<file path="src/rtl/seq_pattern_scan_ctrl.sv">
// seq_pattern_scan_ctrl: runtime-programmable serial pattern detector.
// Scans a val/rdy bitstream for the last cfg_len bits equal to cfg_pattern.
// Each match is reported as a val/rdy event carrying the index of the bit
// that completed it. A saturating match count is also kept.
// Optional macro SEQ_PATTERN_SCAN_ONESHOT_EN: stop scanning after the first
// match (DONE state) until the next cfg_val, flush or reset.
//
// Ports:
//   clk, reset             clock, synchronous active-high reset
//   cfg_val/pattern/len    load pattern (bit len-1 oldest, bit 0 newest) and length
//   flush                  clear history and bit index; config and count are kept
//   in_val/in_rdy/in_      serial input bit handshake
//   evt_val/evt_rdy        match event handshake
//   evt_idx                index of the bit that completed the match
//   match_count            saturating match total since the last config
//   busy                   controller is configured (state != UNCFG)
module seq_pattern_scan_ctrl #(
  parameter int unsigned PMAX  = 8,
  parameter int unsigned CNT_W = 8,
  parameter int unsigned LEN_W = $clog2(PMAX + 1)
) (
  input  logic             clk,
  input  logic             reset,
  input  logic             cfg_val,
  input  logic [PMAX-1:0]  cfg_pattern,
  input  logic [LEN_W-1:0] cfg_len,
  input  logic             flush,
  input  logic             in_val,
  output logic             in_rdy,
  input  logic             in_,
  output logic             evt_val,
  input  logic             evt_rdy,
  output logic [CNT_W-1:0] evt_idx,
  output logic [CNT_W-1:0] match_count,
  output logic             busy
);

  typedef enum logic [1:0] {
    UNCFG = 2'd0,
    RUN   = 2'd1,
    DONE  = 2'd2
  } state_t;

  state_t           state_q, state_d;
  logic [PMAX-1:0]  pat_q;
  logic [LEN_W-1:0] len_q;
  // Only PMAX-1 past bits are needed; the incoming bit completes the window.
  logic [PMAX-2:0]  hist_q;
  logic [LEN_W-1:0] fill_q;
  logic [CNT_W-1:0] idx_q;

  logic             cfg_ok;
  logic             accept;
  logic             match;
  logic             flush_act;
  logic [PMAX-1:0]  hist_new;
  logic [PMAX-1:0]  len_mask;
  logic [LEN_W:0]   fill_inc;

  // State register
  always_ff @(posedge clk) begin
    if (reset) state_q <= UNCFG;
    else       state_q <= state_d;
  end

  // Next-state logic
  always_comb begin
    state_d = state_q;
    if (cfg_val) begin
      state_d = cfg_ok ? RUN : UNCFG;
    end else if (flush_act) begin
      state_d = RUN;
`ifdef SEQ_PATTERN_SCAN_ONESHOT_EN
    end else if (match) begin
      state_d = DONE;
`endif
    end
  end

  // FSM outputs
  always_comb begin
    in_rdy = 1'b0;
    busy   = 1'b0;
    in_rdy = (state_q == RUN) && !cfg_val && !flush && (!evt_val || evt_rdy);
    busy   = (state_q != UNCFG);
  end

  // Match evaluation on the bit being accepted this cycle
  always_comb begin
    cfg_ok    = (cfg_len != '0) && (cfg_len <= LEN_W'(PMAX));
    flush_act = flush && (state_q != UNCFG);
    accept    = in_val && in_rdy;
    hist_new  = {hist_q, in_};
    len_mask  = '0;
    for (int unsigned i = 0; i < PMAX; i++) begin
      len_mask[i] = (LEN_W'(i) < len_q);
    end
    fill_inc  = (LEN_W + 1)'(fill_q) + (LEN_W + 1)'(1);
    match     = accept && (fill_inc >= (LEN_W + 1)'(len_q)) &&
                (((hist_new ^ pat_q) & len_mask) == '0);
  end

  // Datapath: config, history, index, event register and counter
  always_ff @(posedge clk) begin
    if (reset) begin
      pat_q       <= '0;
      len_q       <= '0;
      hist_q      <= '0;
      fill_q      <= '0;
      idx_q       <= '0;
      evt_val     <= 1'b0;
      evt_idx     <= '0;
      match_count <= '0;
    end else if (cfg_val) begin
      pat_q       <= cfg_pattern;
      len_q       <= cfg_len;
      hist_q      <= '0;
      fill_q      <= '0;
      idx_q       <= '0;
      evt_val     <= 1'b0;
      match_count <= '0;
    end else if (flush_act) begin
      hist_q  <= '0;
      fill_q  <= '0;
      idx_q   <= '0;
      evt_val <= 1'b0;
    end else begin
      if (accept) begin
        hist_q <= hist_new[PMAX-2:0];
        if (fill_q != LEN_W'(PMAX)) fill_q <= fill_q + LEN_W'(1);
        idx_q <= idx_q + CNT_W'(1);
      end
      // A new match reloads the event even while the old one hands off
      if (match) begin
        evt_val <= 1'b1;
        evt_idx <= idx_q;
        if (match_count != '1) match_count <= match_count + CNT_W'(1);
      end else if (evt_val && evt_rdy) begin
        evt_val <= 1'b0;
      end
    end
  end

endmodule

</file>
<file path="config.mk">
export PLATFORM = asap7
export DESIGN_NAME = seq_pattern_scan_ctrl
export DESIGN_NICKNAME = d
export VERILOG_FILES = /design/src/rtl/seq_pattern_scan_ctrl.sv
export SDC_FILE = /design/constraint.sdc
export NUM_CORES = 1
export LEC_CHECK = 0
export BUFFER_PORTS_ARGS = -buffer_cell BUFx2_ASAP7_75t_R
export CORE_MARGIN = 1
export CORE_UTILIZATION = 55
export CORNER = BC
export DETAILED_ROUTE_END_ITERATION = 6
export GPL_TIMING_DRIVEN = 1
export PLACE_DENSITY = 0.78
export SLEW_MARGIN = 20
export SYNTH_ARGS = -nofsm -noshare
export SYNTH_HDL_FRONTEND = slang
export SYNTH_SLANG_ARGS = --single-unit
</file>
<file path="constraint.sdc">
# times in ps, capacitances in fF
create_clock -name clk -period 485 [get_ports clk]
set_clock_uncertainty 20 [all_clocks]
set_input_delay 97 -clock clk [delete_from_list [all_inputs] [get_ports clk]]
set_output_delay 97 -clock clk [all_outputs]
set_load 1 [all_outputs]
</file>
<file path="asap7_excerpts/config.mk">
# Excerpt of asap7/config.mk
# A value set with ?= is a default, which the design's own settings replace.
export DONT_USE_CELLS          = *x1p*_ASAP7* *xp*_ASAP7*
export DONT_USE_CELLS          += SDF* ICG*
export MIN_ROUTING_LAYER       ?= M2
export MIN_CLK_ROUTING_LAYER   ?= M4
export MAX_ROUTING_LAYER       ?= M7
</file>
<file path="asap7_excerpts/tech.lef">
# Excerpt of asap7/lef/asap7_tech_1x_201209.lef
LAYER M1
  TYPE ROUTING ;
  DIRECTION VERTICAL ;
  PITCH 0.036 ;
  WIDTH 0.018 ;
END M1
LAYER M2
  TYPE ROUTING ;
  DIRECTION HORIZONTAL ;
  WIDTH 0.018 ;
  PITCH 0.045 0.036 ;
END M2
LAYER M3
  TYPE ROUTING ;
  DIRECTION VERTICAL ;
  PITCH 0.036 ;
  WIDTH 0.018 ;
END M3
LAYER M4
  TYPE ROUTING ;
  DIRECTION HORIZONTAL ;
  PITCH 0.048 ;
  WIDTH 0.024 ;
END M4
LAYER M5
  TYPE ROUTING ;
  DIRECTION VERTICAL ;
  PITCH 0.048 ;
  WIDTH 0.024 ;
END M5
LAYER M6
  TYPE ROUTING ;
  DIRECTION HORIZONTAL ;
  PITCH 0.064 ;
  WIDTH 0.032 ;
END M6
LAYER M7
  TYPE ROUTING ;
  DIRECTION VERTICAL ;
  PITCH 0.064 ;
  WIDTH 0.032 ;
  TYPE ROUTING ;
  DIRECTION VERTICAL ;
END M7
# Excerpt of asap7/lef/asap7sc7p5t_28_R_1x_220121a.lef
SITE asap7sc7p5t
  CLASS CORE ;
  SIZE 0.054 BY 0.270 ;
END asap7sc7p5t
</file>
<file path="asap7_excerpts/setRC.tcl">
# Excerpt of asap7/setRC.tcl
# kohm/um and fF/um, for estimates until the routed wires are extracted.
set_layer_rc -layer M2 -resistance 4.62311E-02 -capacitance 1.84542E-01
set_layer_rc -layer M3 -resistance 3.63251E-02 -capacitance 1.53955E-01
set_layer_rc -layer M4 -resistance 2.03083E-02 -capacitance 1.89434E-01
set_layer_rc -layer M5 -resistance 1.93005E-02 -capacitance 1.71593E-01
set_layer_rc -layer M6 -resistance 1.18619E-02 -capacitance 1.76146E-01
set_layer_rc -layer M7 -resistance 1.25311E-02 -capacitance 1.47030E-01
set_wire_rc -signal -resistance 3.23151E-02 -capacitance 1.73323E-01
set_wire_rc -clock -resistance 5.13971E-02 -capacitance 1.44549E-01
</file>
<file path="asap7_excerpts/cells.lib">
/* Excerpt of the cell library that the flow read, with its values unchanged. It holds, for a
   selection of cell families, the type with the most instances after synthesis of run 1. Some cells
   of the worst setup path after layout of run 1 are included. Delay tables are given for some arcs
   of that path, cut to the rows and columns near its slews and loads. All files have the units and
   conditions of the first. Everything else is left out. */
/* asap7/lib/NLDM/asap7sc7p5t_INVBUF_RVT_FF_nldm_220122.lib.gz */
library (asap7sc7p5t_INVBUF_RVT_FF_nldm_211120) {
  delay_model : table_lookup;
  capacitive_load_unit (1,ff);
  leakage_power_unit : "1pW";
  time_unit : "1ps";
  voltage_unit : "1V";
  input_threshold_pct_fall : 50;
  input_threshold_pct_rise : 50;
  nom_temperature : 0;
  nom_voltage : 0.77;
  output_threshold_pct_fall : 50;
  output_threshold_pct_rise : 50;
  slew_lower_threshold_pct_fall : 10;
  slew_lower_threshold_pct_rise : 10;
  slew_upper_threshold_pct_fall : 90;
  slew_upper_threshold_pct_rise : 90;
  operating_conditions (PVT_0P77V_0C) {
    process : 1;
    temperature : 0;
    voltage : 0.77;
  }
  lu_table_template (delay_template_7x7_x1) {
    variable_1 : input_net_transition;
    variable_2 : total_output_net_capacitance;
  }
  cell (BUFx2_ASAP7_75t_R) {
    area : 0.0729;
    pin (Y) {
      direction : output;
      function : "A";
      timing () {
        related_pin : "A";
        timing_sense : positive_unate;
        timing_type : combinational;
        cell_fall (delay_template_7x7_x1) {
          index_1 ("5, 10, 20");
          index_2 ("1.44, 2.88");
          values ( \
            "13.3951, 15.6055", \
            "15.033, 17.2451", \
            "18.1586, 20.3794" \
          );
        }
      }
    }
    pin (A) {
      direction : input;
      capacitance : 0.577042;
    }
  }
  cell (BUFx3_ASAP7_75t_R) {
    area : 0.08748;
    pin (Y) {
      direction : output;
      function : "A";
      timing () {
        related_pin : "A";
        timing_sense : positive_unate;
        timing_type : combinational;
        cell_fall (delay_template_7x7_x1) {
          index_1 ("5, 10");
          index_2 ("23.04, 46.08, 92.16");
          values ( \
            "30.376, 48.2728, 83.9723", \
            "31.9999, 49.9048, 85.5989" \
          );
        }
      }
    }
    pin (A) {
      direction : input;
      capacitance : 0.693513;
    }
  }
  cell (INVx1_ASAP7_75t_R) {
    area : 0.04374;
    leakage_power () {
      value : 32.6162;
    }
    pin (Y) {
      direction : output;
      function : "!A";
    }
    pin (A) {
      direction : input;
      capacitance : 0.683716;
    }
  }
}
/* asap7/lib/NLDM/asap7sc7p5t_OA_RVT_FF_nldm_211120.lib.gz */
library (asap7sc7p5t_OA_RVT_FF_nldm_211120) {
  cell (OA21x2_ASAP7_75t_R) {
    area : 0.10206;
    leakage_power () {
      value : 118.393;
    }
    pin (Y) {
      direction : output;
      function : "(A1 * B) + (A2 * B)";
    }
    pin (A1) {
      direction : input;
      capacitance : 0.618357;
    }
    pin (A2) {
      direction : input;
      capacitance : 0.64849;
    }
    pin (B) {
      direction : input;
      capacitance : 0.636321;
    }
  }
}
/* asap7/lib/NLDM/asap7sc7p5t_SIMPLE_RVT_FF_nldm_211120.lib.gz */
library (asap7sc7p5t_SIMPLE_RVT_FF_nldm_250407) {
  lu_table_template (delay_template_7x7) {
    variable_1 : input_net_transition;
    variable_2 : total_output_net_capacitance;
  }
  cell (AND2x4_ASAP7_75t_R) {
    area : 0.1458;
    pin (Y) {
      direction : output;
      function : "(A * B)";
      timing () {
        related_pin : "B";
        timing_sense : positive_unate;
        timing_type : combinational;
        cell_rise (delay_template_7x7) {
          index_1 ("5, 10");
          index_2 ("2.88, 5.76, 11.52");
          values ( \
            "14.0492, 16.5452, 20.8609", \
            "15.5063, 17.9984, 22.314" \
          );
        }
      }
    }
    pin (A) {
      direction : input;
      capacitance : 1.12829;
    }
    pin (B) {
      direction : input;
      capacitance : 1.0873;
    }
  }
  cell (NAND2x1_ASAP7_75t_R) {
    area : 0.08748;
    cell_leakage_power : 73.0228;
    leakage_power () {
      value : 73.0228;
    }
    pin (Y) {
      direction : output;
      function : "(!A) + (!B)";
    }
    pin (A) {
      direction : input;
      capacitance : 1.07898;
    }
    pin (B) {
      direction : input;
      capacitance : 1.08055;
    }
  }
  cell (NOR2x1_ASAP7_75t_R) {
    area : 0.08748;
    cell_leakage_power : 45.8729;
    leakage_power () {
      value : 45.8729;
    }
    pin (Y) {
      direction : output;
      function : "(!A * !B)";
    }
    pin (A) {
      direction : input;
      capacitance : 1.08944;
    }
    pin (B) {
      direction : input;
      capacitance : 1.10419;
    }
  }
  cell (OR4x1_ASAP7_75t_R) {
    area : 0.10206;
    pin (Y) {
      direction : output;
      function : "(A) + (B) + (C) + (D)";
      timing () {
        related_pin : "D";
        timing_sense : positive_unate;
        timing_type : combinational;
        cell_fall (delay_template_7x7) {
          index_1 ("20, 40");
          index_2 ("0.72, 1.44, 2.88, 5.76");
          values ( \
            "27.7786, 30.6621, 35.3639, 43.2724", \
            "30.1552, 33.0999, 37.8695, 45.8455" \
          );
        }
      }
    }
    pin (A) {
      direction : input;
      capacitance : 0.65693;
    }
    pin (B) {
      direction : input;
      capacitance : 0.613645;
    }
    pin (C) {
      direction : input;
      capacitance : 0.612334;
    }
    pin (D) {
      direction : input;
      capacitance : 0.630443;
    }
  }
  cell (OR5x1_ASAP7_75t_R) {
    area : 0.11664;
    pin (Y) {
      direction : output;
      function : "(A) + (B) + (C) + (D) + (E)";
      timing () {
        related_pin : "B";
        timing_sense : positive_unate;
        timing_type : combinational;
        cell_fall (delay_template_7x7) {
          index_1 ("40, 80");
          index_2 ("2.88, 5.76, 11.52");
          values ( \
            "43.0967, 51.6327, 66.4131", \
            "49.5397, 58.2588, 73.3213" \
          );
        }
      }
    }
    pin (A) {
      direction : input;
      capacitance : 0.56734;
    }
    pin (B) {
      direction : input;
      capacitance : 0.522478;
    }
    pin (C) {
      direction : input;
      capacitance : 0.520474;
    }
    pin (D) {
      direction : input;
      capacitance : 0.52088;
    }
    pin (E) {
      direction : input;
      capacitance : 0.561649;
    }
  }
  cell (XOR2x2_ASAP7_75t_R) {
    area : 0.16038;
    pin (Y) {
      direction : output;
      function : "(A * !B) + (!A * B)";
      timing () {
        related_pin : "B";
        timing_sense : non_unate;
        timing_type : combinational;
        cell_rise (delay_template_7x7) {
          index_1 ("5, 10, 20");
          index_2 ("1.44, 2.88, 5.76");
          values ( \
            "23.7563, 26.3745, 30.8549", \
            "25.3921, 28.0178, 32.4869", \
            "28.3523, 30.9757, 35.4471" \
          );
        }
      }
    }
    pin (A) {
      direction : input;
      capacitance : 0.995826;
    }
    pin (B) {
      direction : input;
      capacitance : 1.08174;
    }
  }
}
/* asap7/lib/NLDM/asap7sc7p5t_SEQ_RVT_FF_nldm_220123.lib */
library (asap7sc7p5t_SEQ_RVT_FF_nldm_220123) {
  cell (DFFHQNx1_ASAP7_75t_R) {
    area : 0.2916;
    leakage_power () {
      value : 150.698;
    }
    pin (QN) {
      direction : output;
      function : "IQN";
    }
    pin (CLK) {
      direction : input;
      capacitance : 0.52201;
    }
    pin (D) {
      direction : input;
      capacitance : 0.62135;
    }
    ff (IQN,IQNN) {
      clocked_on : "CLK";
      next_state : "!D";
    }
  }
}
</file>
* The excerpt's cells in the synthesized netlist of run 1
** Instances and area
- DFFHQNx1 :: number 49, area 14.288 um2
- INVx1 :: number 31, area 1.356 um2
- OA21x2 :: number 25, area 2.552 um2
- NAND2x1 :: number 25, area 2.187 um2
- NOR2x1 :: number 20, area 1.750 um2
- BUFx2 :: number 14, area 1.021 um2
- XOR2x2 :: number 6, area 0.962 um2
- OR5x1 :: number 4, area 0.467 um2
- OR4x1 :: number 4, area 0.408 um2
- BUFx3 :: number 3, area 0.262 um2
- AND2x4 :: number 1, area 0.146 um2
- types not in the excerpt (18) :: number 94, area 11.679 um2
- total :: number 276, area 37.077 um2

* Cell delays on the worst setup path of the routed design of run 1
With extracted wires. A load is pins plus wire; the timer also models wire resistance, so a delay can differ from the table's value at that load.
** Start of the path
- Kind :: input -> register
- Arrival at the input port :: 97.0 ps
** Arcs
- BUFx2 :: arc A->Y, edges fall->fall, wire delay to the input 0.0 ps, input transition 0.1 ps, output load 1.88 fF, arc delay 12.4 ps
- BUFx3 :: arc A->Y, edges fall->fall, wire delay to the input 0.0 ps, input transition 8.1 ps, output load 27.28 fF, arc delay 31.0 ps
- OR5x1 :: arc B->Y, edges fall->fall, wire delay to the input 0.7 ps, input transition 53.8 ps, output load 7.96 fF, arc delay 58.5 ps
- OR5x1 :: arc E->Y, edges fall->fall, wire delay to the input 1.6 ps, input transition 51.1 ps, output load 4.63 fF, arc delay 50.4 ps
- OR4x1 :: arc D->Y, edges fall->fall, wire delay to the input 0.4 ps, input transition 33.2 ps, output load 1.96 fF, arc delay 33.9 ps
- XOR2x2 :: arc B->Y, edges fall->rise, wire delay to the input 0.1 ps, input transition 17.1 ps, output load 1.17 fF, arc delay 27.0 ps
- AND2x4 :: arc B->Y, edges rise->rise, wire delay to the input 0.1 ps, input transition 8.2 ps, output load 0.69 fF, arc delay 13.1 ps
** At the end point
- Arrival :: 326.3 ps
- Required time :: 498.4 ps
- Path slack :: 172.1 ps

==> results of run 1 <==
where the power goes:
part           switching [W]  internal [W]  total (W)  leakage, nW
Combinational      0.0000165     0.0000151  0.0000316         16.4
Sequential        0.00000311      0.000155   0.000158         8.05
Clock              0.0000498     0.0000468  0.0000966        0.761
worst max-delay path by stage:
| stage | slack, ps | cells after the start | startpoint | end |
|---|---|---|---|---|
| 2_1_floorplan | 177 | 7 | evt_rdy | idx_q[7] |
| 3_3_place_gp | 127 | 7 | cfg_val | idx_q[7] |
| 3_5_place_dp | 124 | 7 | cfg_val | idx_q[7] |
| 4_1_cts | 173 | 7 | cfg_val | idx_q[7] |
| 5_1_grt | 169 | 7 | cfg_val | idx_q[7] |
| 6_report | 172 | 7 | cfg_val | idx_q[7] |
placed cells by master, fill, tap and decap left out:
cell type   n
DFFHQNx1   49
BUFx2      44
INVx1      31
OA21x2     25
NAND2x1    25
NOR2x1     20
OA211x2    12
AOI211x1    9
OR3x1       8
AND3x1      8
AO21x1      8
AND2x2      8
XNOR2x2     8
OR2x2       7
AO31x2      7
XOR2x2      6
OR4x1       4
AND4x1      4
OR5x1       4
OAI21x1     4
AOI21x1     4
AND5x1      2
NOR3x1      1
AO221x1     1
MAJx2       1
OA22x2      1
OA31x2      1
AND2x4      1
BUFx24      1
BUFx3       1
critical path: stages:
cell    delay, ps
BUFx2          12
BUFx3          31
OR5x1          59
OR5x1          50
OR4x1          34
XOR2x2         27
AND2x4         13
state kept, by name, summed over array words and instances, names as in the netlist:
| name | flops |
|---|---|
| fill_q | 4 |
| state_q | 1 |
| evt_idx | 8 |
| hist_q | 7 |
| idx_q | 8 |
| evt_val | 1 |
| pat_q | 8 |
| len_q | 4 |
| match_count | 8 |
per-stage QoR:
step,setup slack (ps),instances,hold slack [ps],area [sq um]
floorplan,177,276,17.1,37.1
global placement,127,357,18.2,40.3
detailed placement,124,357,18.6,40.3
CTS,173,365,19.9,41.3
global route,169,365,21.5,41.3
finish,172,365,20.0,41.3
cell families (layout without fill, tap and decap cells):
| group | after synthesis | after routing | synth area share |
|---|---|---|---|
| adder cells (fa/ha/maj) | 1 | 1 | 0.00354 |
| XOR/XNOR | 14 | 14 | 0.0606 |
| AND/OR/NAND/NOR | 92 | 92 | 0.228 |
| buffers and inverters | 48 | 77 | 0.0712 |
| AO/OA/AOI/OAI | 72 | 72 | 0.251 |
| flip-flops | 49 | 49 | 0.385 |
metal layers:
layer  routed length [um]  up-vias  global-route usage  share of wire
M7                      0        -                   0              0
M6                      0        0                   0              0
M5                     28        0              0.0263          0.046
M4                     44       28              0.0244          0.072
M3                    291       92               0.148           0.47
M2                    249     1280               0.174           0.41
M1                      -      991                   -              -
cell type report:
cell class,instances,share of cell area
flip-flops and latches,49,0.346
clock buffers,8,0.0230
multi-input cells,179,0.488
repair buffers,38,0.0675
well taps,60,0.0424
inverters,31,0.0329
==> results.md, run 1 <==
* WL/cell at 1.68 um
* Post-CTS Setup Bufs at 0
* Final period util at 0.645
* Largest net degree at the start of global routing at 30
* Maximum vdd drop at 0.00193 V
* Most common cell in the synthesized netlist: DFFHQNx1
* Fin crit period at 313 ps
* Worst Tran Pin Value at 94.3 ps
* Die H at 10.2 um
* Synth Area per Inst at 0.134 sq um
* Clk sinks at 49
* Post-synthesis async set-or-reset flop share at 0
* Depth of the worst hold-timing path at 1
* Final Max Tran Viols at 0
* CP Capture Type: register
* Core Util, Final at 0.625
* Setup tns final at 0 ps
* Routability cong. at 0.526
* CTS max path bufs at 2
* Area occupied by multi-input gates at 20.1 sq um
* Critical path arrival at 326 ps
* # resized after CTS at 0
* Post-synth top area share at 0.385
* Post-DRT Antenna Nets at 0
* Worst Hold Path EP: match_count[7]
* Starting Density at 0.561
* Yosys synthesis warning count at 1
* Cells after Synth at 276
* Hold_sp: match_count[7]
* Main synth FF type: DFFHQNx1
* Worst Setup Start Kind: input port
* Synthesized Nets at 295
* DRC at 0
* Critical path type: in -> reg
* Reg2reg setup slack at 203 ps
* Netlist Area Pre-Place at 37.1 sq um
* Max Fclk at 3200 MHz
* Hold crit path type: reg -> reg
* Yosys top cell by area: DFFHQNx1
* PortBufs at 37
* H-Tree Depth at 2
* Total core area at 66.0 sq um
* Power Density at 6930 nW/um^2
* # fillers at 354
* Rel. slew slack at 0.705
* R2r endpoint: match_count[6]
* Setup-failing EPs final at 0
* Half-perimeter wire length after placement at 460 um
* Overall Global Routing Usage at 0.0764
* MaxCap Viol Count at 0
* Status: complete, no violations
* CP max FO at 29
* First-pass GRT wire length at 1010 um
* Area Overhead vs Synth at 11.3%
* Unrepaired setup endpoints after global routing: false
* Clock Latency Late Sink at 42 ps
* Hold-fix buffers, CTS at 0
* Top post-synthesis cells by count: 49 x DFFHQNx1, 31 x INVx1, 25 x NAND2x1, 25 x OA21x2, 20 x NOR2x1
* Root Driver: BUFx2
* Seq cells post-synth at 49
* Initial DRC Count at 39
* DR pass1 iterations at 2
* Worst path required time at 498 ps
* FF-to-FF path depth at 6
* Clk slew on worst S/H paths at 32 ps
* # rows at 30
* Chip Width at 10.2 um
* CTS tree: built
* Final WL at 613 um
* Routed vias at 2391
* Die area at 104 sq um
* Final hold vios at 0
* Post-layout net count at 323
* Largest cells by area after synthesis: DFFHQNx1 39%, OA21x2 6.9%, NAND2x1 5.9%
* Final Power at 0.000286 W
* Register area share after synthesis at 0.385
* Average via count per standard cell at 6.55
* Synth cell types at 29
* CTS Buf Count at 5
* LEAKAGE at 25.2 nW
* Layout cell share with drive strength beyond 1 at 0.403
* Ant. Diodes at 0
* I/O Pins at 38
* Overflow after GRT at 0
* Worst r2r src: state_q[0]
* Area occupied by registers at 14.3 sq um
* Vias in the first global route at 2310
(Power assumes the default switching activity.)
==> run 2: changes to the inputs <==
--- a/config.mk
+++ b/config.mk
@@ -5,9 +5,10 @@
 export SDC_FILE = /design/constraint.sdc
 export NUM_CORES = 1
 export LEC_CHECK = 0
+export ABC_AREA = 1
 export BUFFER_PORTS_ARGS = -buffer_cell BUFx2_ASAP7_75t_R
 export CORE_MARGIN = 1
-export CORE_UTILIZATION = 55
+export CORE_UTILIZATION = 53
 export CORNER = BC
 export DETAILED_ROUTE_END_ITERATION = 6
 export GPL_TIMING_DRIVEN = 1
==> constraint.sdc (replaced) <==
# times in ps, capacitances in fF
create_clock -name clk -period 270 [get_ports clk]
set_clock_uncertainty 20 [all_clocks]
set_input_delay 54 -clock clk [delete_from_list [all_inputs] [get_ports clk]]
set_output_delay 54 -clock clk [all_outputs]
set_load 1 [all_outputs]
==> run 2 against run 1 <==
  * Die area is 15% higher
  * Critical endpoint is now match_count[3]
  * Cell count is 19% higher
  * Sequential share of layout area is 4.3 points lower
  * Clock power is 80% higher
  * Sequential cell count stayed put
==> results.md, run 2 <==
* Clk sinks at 49 (unchanged)
* Layout cell share with drive strength beyond 1 at 0.344 (-0.0591)
* MaxCap Viol Count at 0 (unchanged)
* Worst r2r src: len_q[3]
* CTS Buf Count at 5 (unchanged)
* Final Max Tran Viols at 0 (unchanged)
* M4 Routed Length at 32 um (-27%)
* Register area share after synthesis at 0.336 (-0.0491)
* Crit. Startpoint: len_q[3]
* Root Driver: BUFx2
* Starting Density at 0.552 (-0.00948)
* Hold_sp: cfg_len[0]
* CTS max path bufs at 2 (unchanged)
* Max Fclk at 3940 MHz
* Area occupied by registers at 14.3 sq um (unchanged)
* Area occupied by multi-input gates at 24.4 sq um (+21%)
* WL M2 at 258 um (+3.6%)
* Post-synthesis async set-or-reset flop share at 0 (unchanged)
* CP Capture Type: register
* Average via count per standard cell at 6.18 (-5.7%)
* Routed vias at 2676 (+12%)
* Highest-count cells in the layout ignoring fill and taps: 49 x DFFHQNx1, 44 x BUFx2, 42 x INVx1
* Worst Setup Start Kind: register
* Clock Latency Late Sink at 42 ps (about the same)
* Critical path arrival at 264 ps (-63 ps)
* Yosys top cell by area: DFFHQNx1
* Largest net degree at the start of global routing at 22 (-27%)
* Cells after Synth at 331 (+20%)
* Ant. Diodes at 0 (unchanged)
* # rows at 32 (+6.7%)
* Overflow after GRT at 0 (unchanged)
* Setup-failing EPs final at 0 (unchanged)
* CP max FO at 15 (-48%)
* Seq cells post-synth at 49 (unchanged)
* Worst path required time at 280 ps (-218 ps)
* Largest cells by area after synthesis: DFFHQNx1 34%, NOR2x1 7.6%, NAND2x1 7.0%
* CTS tree: built
* Maximum vdd drop at 0.00322 V (+67%)
* Die H at 11.0 um (+7.3%)
* Final hold vios at 0 (unchanged)
* Post-layout net count at 387 (+20%)
* Power Density at 11400 nW/um^2 (+65%)
* Post-CTS Setup Bufs at 0 (unchanged)
* Routability cong. at 0.519 (-1.5%)
* Critical path type: reg -> reg
* Hold crit path type: in -> reg
* Top post-synthesis cells by count: 49 x DFFHQNx1, 42 x INVx1, 37 x NOR2x1
* Overall Global Routing Usage at 0.0719 (-0.00455)
* Main synth FF type: DFFHQNx1
* Worst Tran Pin Value at 71.2 ps (-23.1 ps)
* H-Tree Depth at 2 (unchanged)
* PortBufs at 37 (unchanged)
* M3 Routed Length at 351 um (+21%)
* Fin crit period at 254 ps
* Core Util, Final at 0.613 (-0.0121)
* Total core area at 77.0 sq um (+17%)
* Clk slew on worst S/H paths at 33 ps (about the same)
* Rel. slew slack at 0.777 (+0.0722)
* I/O Pins at 38 (unchanged)
* LEAKAGE at 28.9 nW (+15%)
* Synth Area per Inst at 0.128 sq um (-4.5%)
* Vias in the first global route at 2658 (+15%)
* # fillers at 404 (+14%)
* Half-perimeter wire length after placement at 535 um (+16%)
* Status: complete, no violations
* Unrepaired setup endpoints after global routing: false
* Setup tns final at 0 ps (unchanged)
* Post-DRT Antenna Nets at 0 (unchanged)
* WL/cell at 1.55 um (-7.6%)
* Post-synth top area share at 0.336 (-0.0491)
* Chip Width at 11.0 um (+7.3%)
* # resized after CTS at 0 (unchanged)
* Hold-fix buffers, CTS at 0 (unchanged)
* Area Overhead vs Synth at 11.1%
* DRC at 0 (unchanged)
* Most common cell after layout, fill and taps aside: DFFHQNx1
* Synthesized Nets at 350 (+19%)
* Die area at 120 sq um (+15%)
* Initial DRC Count at 48 (+23%)
* Most common cell in the synthesized netlist: DFFHQNx1
* Netlist Area Pre-Place at 42.5 sq um (+15%)
* First-pass GRT wire length at 1140 um (+12%)
* Final period util at 0.939
* Final Power at 0.000540 W (+89%)
* Yosys synthesis warning count at 1 (unchanged)
* Synth cell types at 31 (+6.9%)
* Final WL at 672 um (+9.6%)
* DR pass1 iterations at 2 (unchanged)
-- run 2: cell count changes after synthesis, sizes merged, moves of 5 or more --
cell,previous run,this run
AO21,8,19
AO31,7,0
AOI21,4,25
AOI211,9,0
INV,31,49
NAND2,25,41
NAND3,0,11
NOR2,20,47
OA21,25,11
OAI21,4,18
OR2,7,2
OR3,8,1
XNOR2,8,3
XOR2,6,14
-- run 2: routing by layer --
metal	track usage	share of wire	up-vias
M7	0	0	-
M6	0	0	0
M5	0.0259	0.043	0
M4	0.0176	0.048	35
M3	0.156	0.52	96
M2	0.148	0.38	1419
M1	-	-	1126
-- run 2: worst paths after layout --
| path | end | slack (ps) | depth (start not counted) |
|---|---|---|---|
| worst min register to register | hist_q[5] | 21 | 1 |
| worst max-delay path | match_count[3] | 16 | 10 |
| worst min-delay path | len_q[0] | 5 | 2 |
| worst max register to register | match_count[3] | 16 | 10 |
-- run 2: kinds of logic (layout without fill, tap and decap cells) --
kind of cell              count (synthesis)  after routing  synth area share
AOI/OAI and AO/OA                        86             86             0.221
xor gates and xnor gates                 17             17            0.0642
buffers and inverters                    63            101            0.0896
DFF                                      49             49             0.336
and+or+nand+nor                         116            116             0.289
-- run 2: layout make-up --
cell class,instances,share of cell area
multi-input cells,219,0.517
flip-flops and latches,49,0.303
inverters,49,0.0491
repair buffers,44,0.0714
clock buffers,8,0.0201
well taps,64,0.0396
-- run 2: through the flow --
step                      std cells  cell area, sq um  hold slack, ps  setup slack [ps]
after floorplan                 331              42.5            18.2              45.1
after global placement          425              46.2            18.7              21.1
after detailed placement        425              46.2            19.9              18.4
after CTS                       433              47.2            4.24              17.6
after global routing            433              47.2            2.23              7.81
final                           433              47.2            4.64              16.4
-- run 2: power breakdown --
| group | internal, W | switching [W] | leakage [nW] |
|---|---|---|---|
| clock | 0.0000841 | 0.0000899 | 0.761 |
| sequential | 0.000279 | 0.00000862 | 8.02 |
| combinational | 0.0000358 | 0.0000427 | 20.1 |
-- run 2: worst max-delay path: stages (launching register included) --
cell and delay [ps]:
DFFHQNx1 67, BUFx3 24, AOI21x1 8, NAND2x1 11, OAI21x1 13, NOR3x1 14, NAND2x2 9, NOR2x2 24
BUFx6f 25, NAND3x1 10, AOI21x1 10
==> run 3: changes to the inputs <==
--- a/config.mk
+++ b/config.mk
@@ -5,14 +5,13 @@
 export SDC_FILE = /design/constraint.sdc
 export NUM_CORES = 1
 export LEC_CHECK = 0
-export ABC_AREA = 1
 export BUFFER_PORTS_ARGS = -buffer_cell BUFx2_ASAP7_75t_R
 export CORE_MARGIN = 1
-export CORE_UTILIZATION = 53
+export CORE_UTILIZATION = 52
 export CORNER = BC
 export DETAILED_ROUTE_END_ITERATION = 6
 export GPL_TIMING_DRIVEN = 1
-export PLACE_DENSITY = 0.78
+export PLACE_DENSITY = 0.77
 export SLEW_MARGIN = 20
 export SYNTH_ARGS = -nofsm -noshare
 export SYNTH_HDL_FRONTEND = slang
==> run 3 against run 2 <==
  * Clock power shrank 20%
  * First-iteration DRC count fell by 8.3%
  * Hold slack improved by 1.9 ps
  * Sequential share of layout area rose by 4.0 points
  * Final area down 12%
  * Global-route usage down 0.069 points
  * Critical path type unchanged
  * Combinational power shrank 24%
  * Non-clock buffer count grew 2
  * Largest power group unchanged
  * Setup slack better by 1.9 ps
==> results.md, run 3 (synthesis results as in run 1) <==
* Critical Path Max Stage Delay at 51 ps (-17 ps)
* Half-perimeter wire length after placement at 469 um (-12%)
* Initial DRC Count at 44 (-8.3%)
* Worst Tran Pin Value at 77.9 ps (+6.69 ps)
* WL/cell at 1.65 um (+6.0%)
* Critical path arrival at 265 ps (about the same)
* Post-DRT Antenna Nets at 0 (unchanged)
* Post-CTS Setup Bufs at 0 (unchanged)
* Overflow after GRT at 0 (unchanged)
* Hold crit path type: in -> reg
* Top cell family by delay on the critical path: simple AND/OR/NAND/NOR gates
* Worst Hold Path EP: state_q[0]
* # fillers at 380 (-5.9%)
* Max Fclk at 3970 MHz (+0.76%)
* CTS tree: built
* Final period util at 0.932 (-0.00705)
* Routed vias at 2472 (-7.6%)
* CTS Buf Count at 5 (unchanged)
* FF-to-FF path depth at 6 (-4)
* Starting Density at 0.547 (-0.00501)
* Most common cell after layout, fill and taps aside: DFFHQNx1
* Hold-fix buffers, CTS at 0 (unchanged)
* Final WL at 612 um (-8.9%)
* Final hold vios at 0 (unchanged)
* Total core area at 67.8 sq um (-12%)
* Chip Width at 10.4 um (-4.6%)
* Final Max Tran Viols at 0 (unchanged)
* Vias in the first global route at 2321 (-13%)
* M3 Routed Length at 291 um (-17%)
* R2r endpoint: idx_q[7]
* M4 Routed Length at 40 um (+25%)
* WL M2 at 259 um (+0.39%)
* Worst r2r src: evt_val
* Crit. Startpoint: evt_val
* Routability cong. at 0.545 (+5.1%)
* Die H at 10.4 um (-4.6%)
* Status: complete, no violations
* Setup tns final at 0 ps (unchanged)
* Depth of the worst hold-timing path at 3 (+1)
* Die area at 109 sq um (-9.1%)
* Clock Latency Late Sink at 42 ps (about the same)
* Highest-count cells in the layout ignoring fill and taps: 49 x DFFHQNx1, 42 x BUFx2, 31 x INVx1
* Post-layout net count at 331 (-14%)
* Fin crit period at 252 ps (-1.90 ps)
* Area occupied by multi-input gates at 20.1 sq um (-17%)
* Area Overhead vs Synth at 12.5%
* Power Density at 11600 nW/um^2 (+1.0%)
* Unrepaired setup endpoints after global routing: false
* LEAKAGE at 25.7 nW (-11%)
* # resized after CTS at 0 (unchanged)
* WP buf/inv at 0 (-2)
* Overall Global Routing Usage at 0.0712 (-0.000686)
* I/O Pins at 38 (unchanged)
* Rel. slew slack at 0.757 (-0.0209)
* Setup-failing EPs final at 0 (unchanged)
* H-Tree Depth at 2 (unchanged)
* Reg2reg setup slack at 18 ps (+2 ps)
* First-pass GRT wire length at 1030 um (-9.8%)
* Largest net degree at the start of global routing at 25 (+14%)
* Root Driver: BUFx2
* DRC at 0 (unchanged)
* Hold_sp: cfg_val
* Final Power at 0.000482 W (-11%)
* Layout cell share with drive strength beyond 1 at 0.417 (+0.0725)
* CP max stage cell: DFFHQNx1
* CP max FO at 5 (-10)
* # rows at 30 (-6.3%)
* Area occupied by registers at 14.3 sq um (unchanged)
* Maximum vdd drop at 0.00318 V (-1.0%)
* PortBufs at 37 (unchanged)
* Worst path required time at 283 ps (+3 ps)
* DR pass1 iterations at 4 (+2)
* Ant. Diodes at 0 (unchanged)
* CP Capture Type: register
* Worst-path cell chain: NOR2x1 > OR5x1 > OR5x1 > OR4x1 > XOR2x2 > AND2x4
* Clk sinks at 49 (unchanged)
* Average via count per standard cell at 6.65 (+7.5%)
* MaxCap Viol Count at 0 (unchanged)
* Cell mode on critical path: OR5x1
* CTS max path bufs at 2 (unchanged)
* Worst Setup Start Kind: register
* Critical path type: reg -> reg
* Clk slew on worst S/H paths at 34 ps (about the same)
run 3: worst max path at each step:
stage | end | slack, ps | cells past startpoint
2_1_floorplan | idx_q[7] | 5 | 7
3_3_place_gp | idx_q[7] | 5 | 7
3_5_place_dp | idx_q[7] | 3 | 7
4_1_cts | idx_q[7] | 20 | 6
5_1_grt | idx_q[7] | 15 | 6
6_report | idx_q[7] | 18 | 6
run 3: where the power goes:
| part | total [W] | switching (W) | internal [W] |
|---|---|---|---|
| registers | 0.000283 | 0.00000546 | 0.000278 |
| logic | 0.0000596 | 0.0000305 | 0.0000291 |
| clock network | 0.000139 | 0.0000866 | 0.0000527 |
| total | 0.000482 | 0.000123 | 0.000359 |
run 3: metal layers:
| metal | global-route usage | share of wire |
|---|---|---|
| M2 | 0.162 | 0.42 |
| M3 | 0.140 | 0.48 |
| M7 | 0 | 0 |
| M6 | 0 | 0 |
| M4 | 0.0231 | 0.065 |
| M5 | 0.0225 | 0.033 |
run 3: through the flow:
| step | hold WS, ps | area, sq um | instances | utilization | setup slack, ps |
|---|---|---|---|---|---|
| final | 6.52 | 41.7 | 372 | 0.615 | 18.3 |
| after global routing | 4.47 | 41.7 | 372 | 0.615 | 15.1 |
| after CTS | 7.33 | 41.7 | 372 | 0.615 | 20.1 |
| after detailed placement | 18.6 | 41.0 | 365 | 0.605 | 3.01 |
| after global placement | 18.2 | 41.0 | 365 | 0.605 | 4.97 |
| after floorplan | 17.1 | 37.1 | 276 | - | 4.97 |
run 3: worst reg2reg max path, stage by stage, from the launching register on:
cell	delay (ps)
DFFHQNx1	51
NOR2x1	15
OR5x1	37
OR5x1	47
OR4x1	34
XOR2x2	27
AND2x4	13
run 3: area by class of cell:
type,instances,share of cell area
flip-flops and latches,49,0.343
well taps,60,0.0420
clock buffers,6,0.0143
inverters,31,0.0325
clock inverters,1,0.00175
multi-input cells,179,0.483
repair buffers,46,0.0836
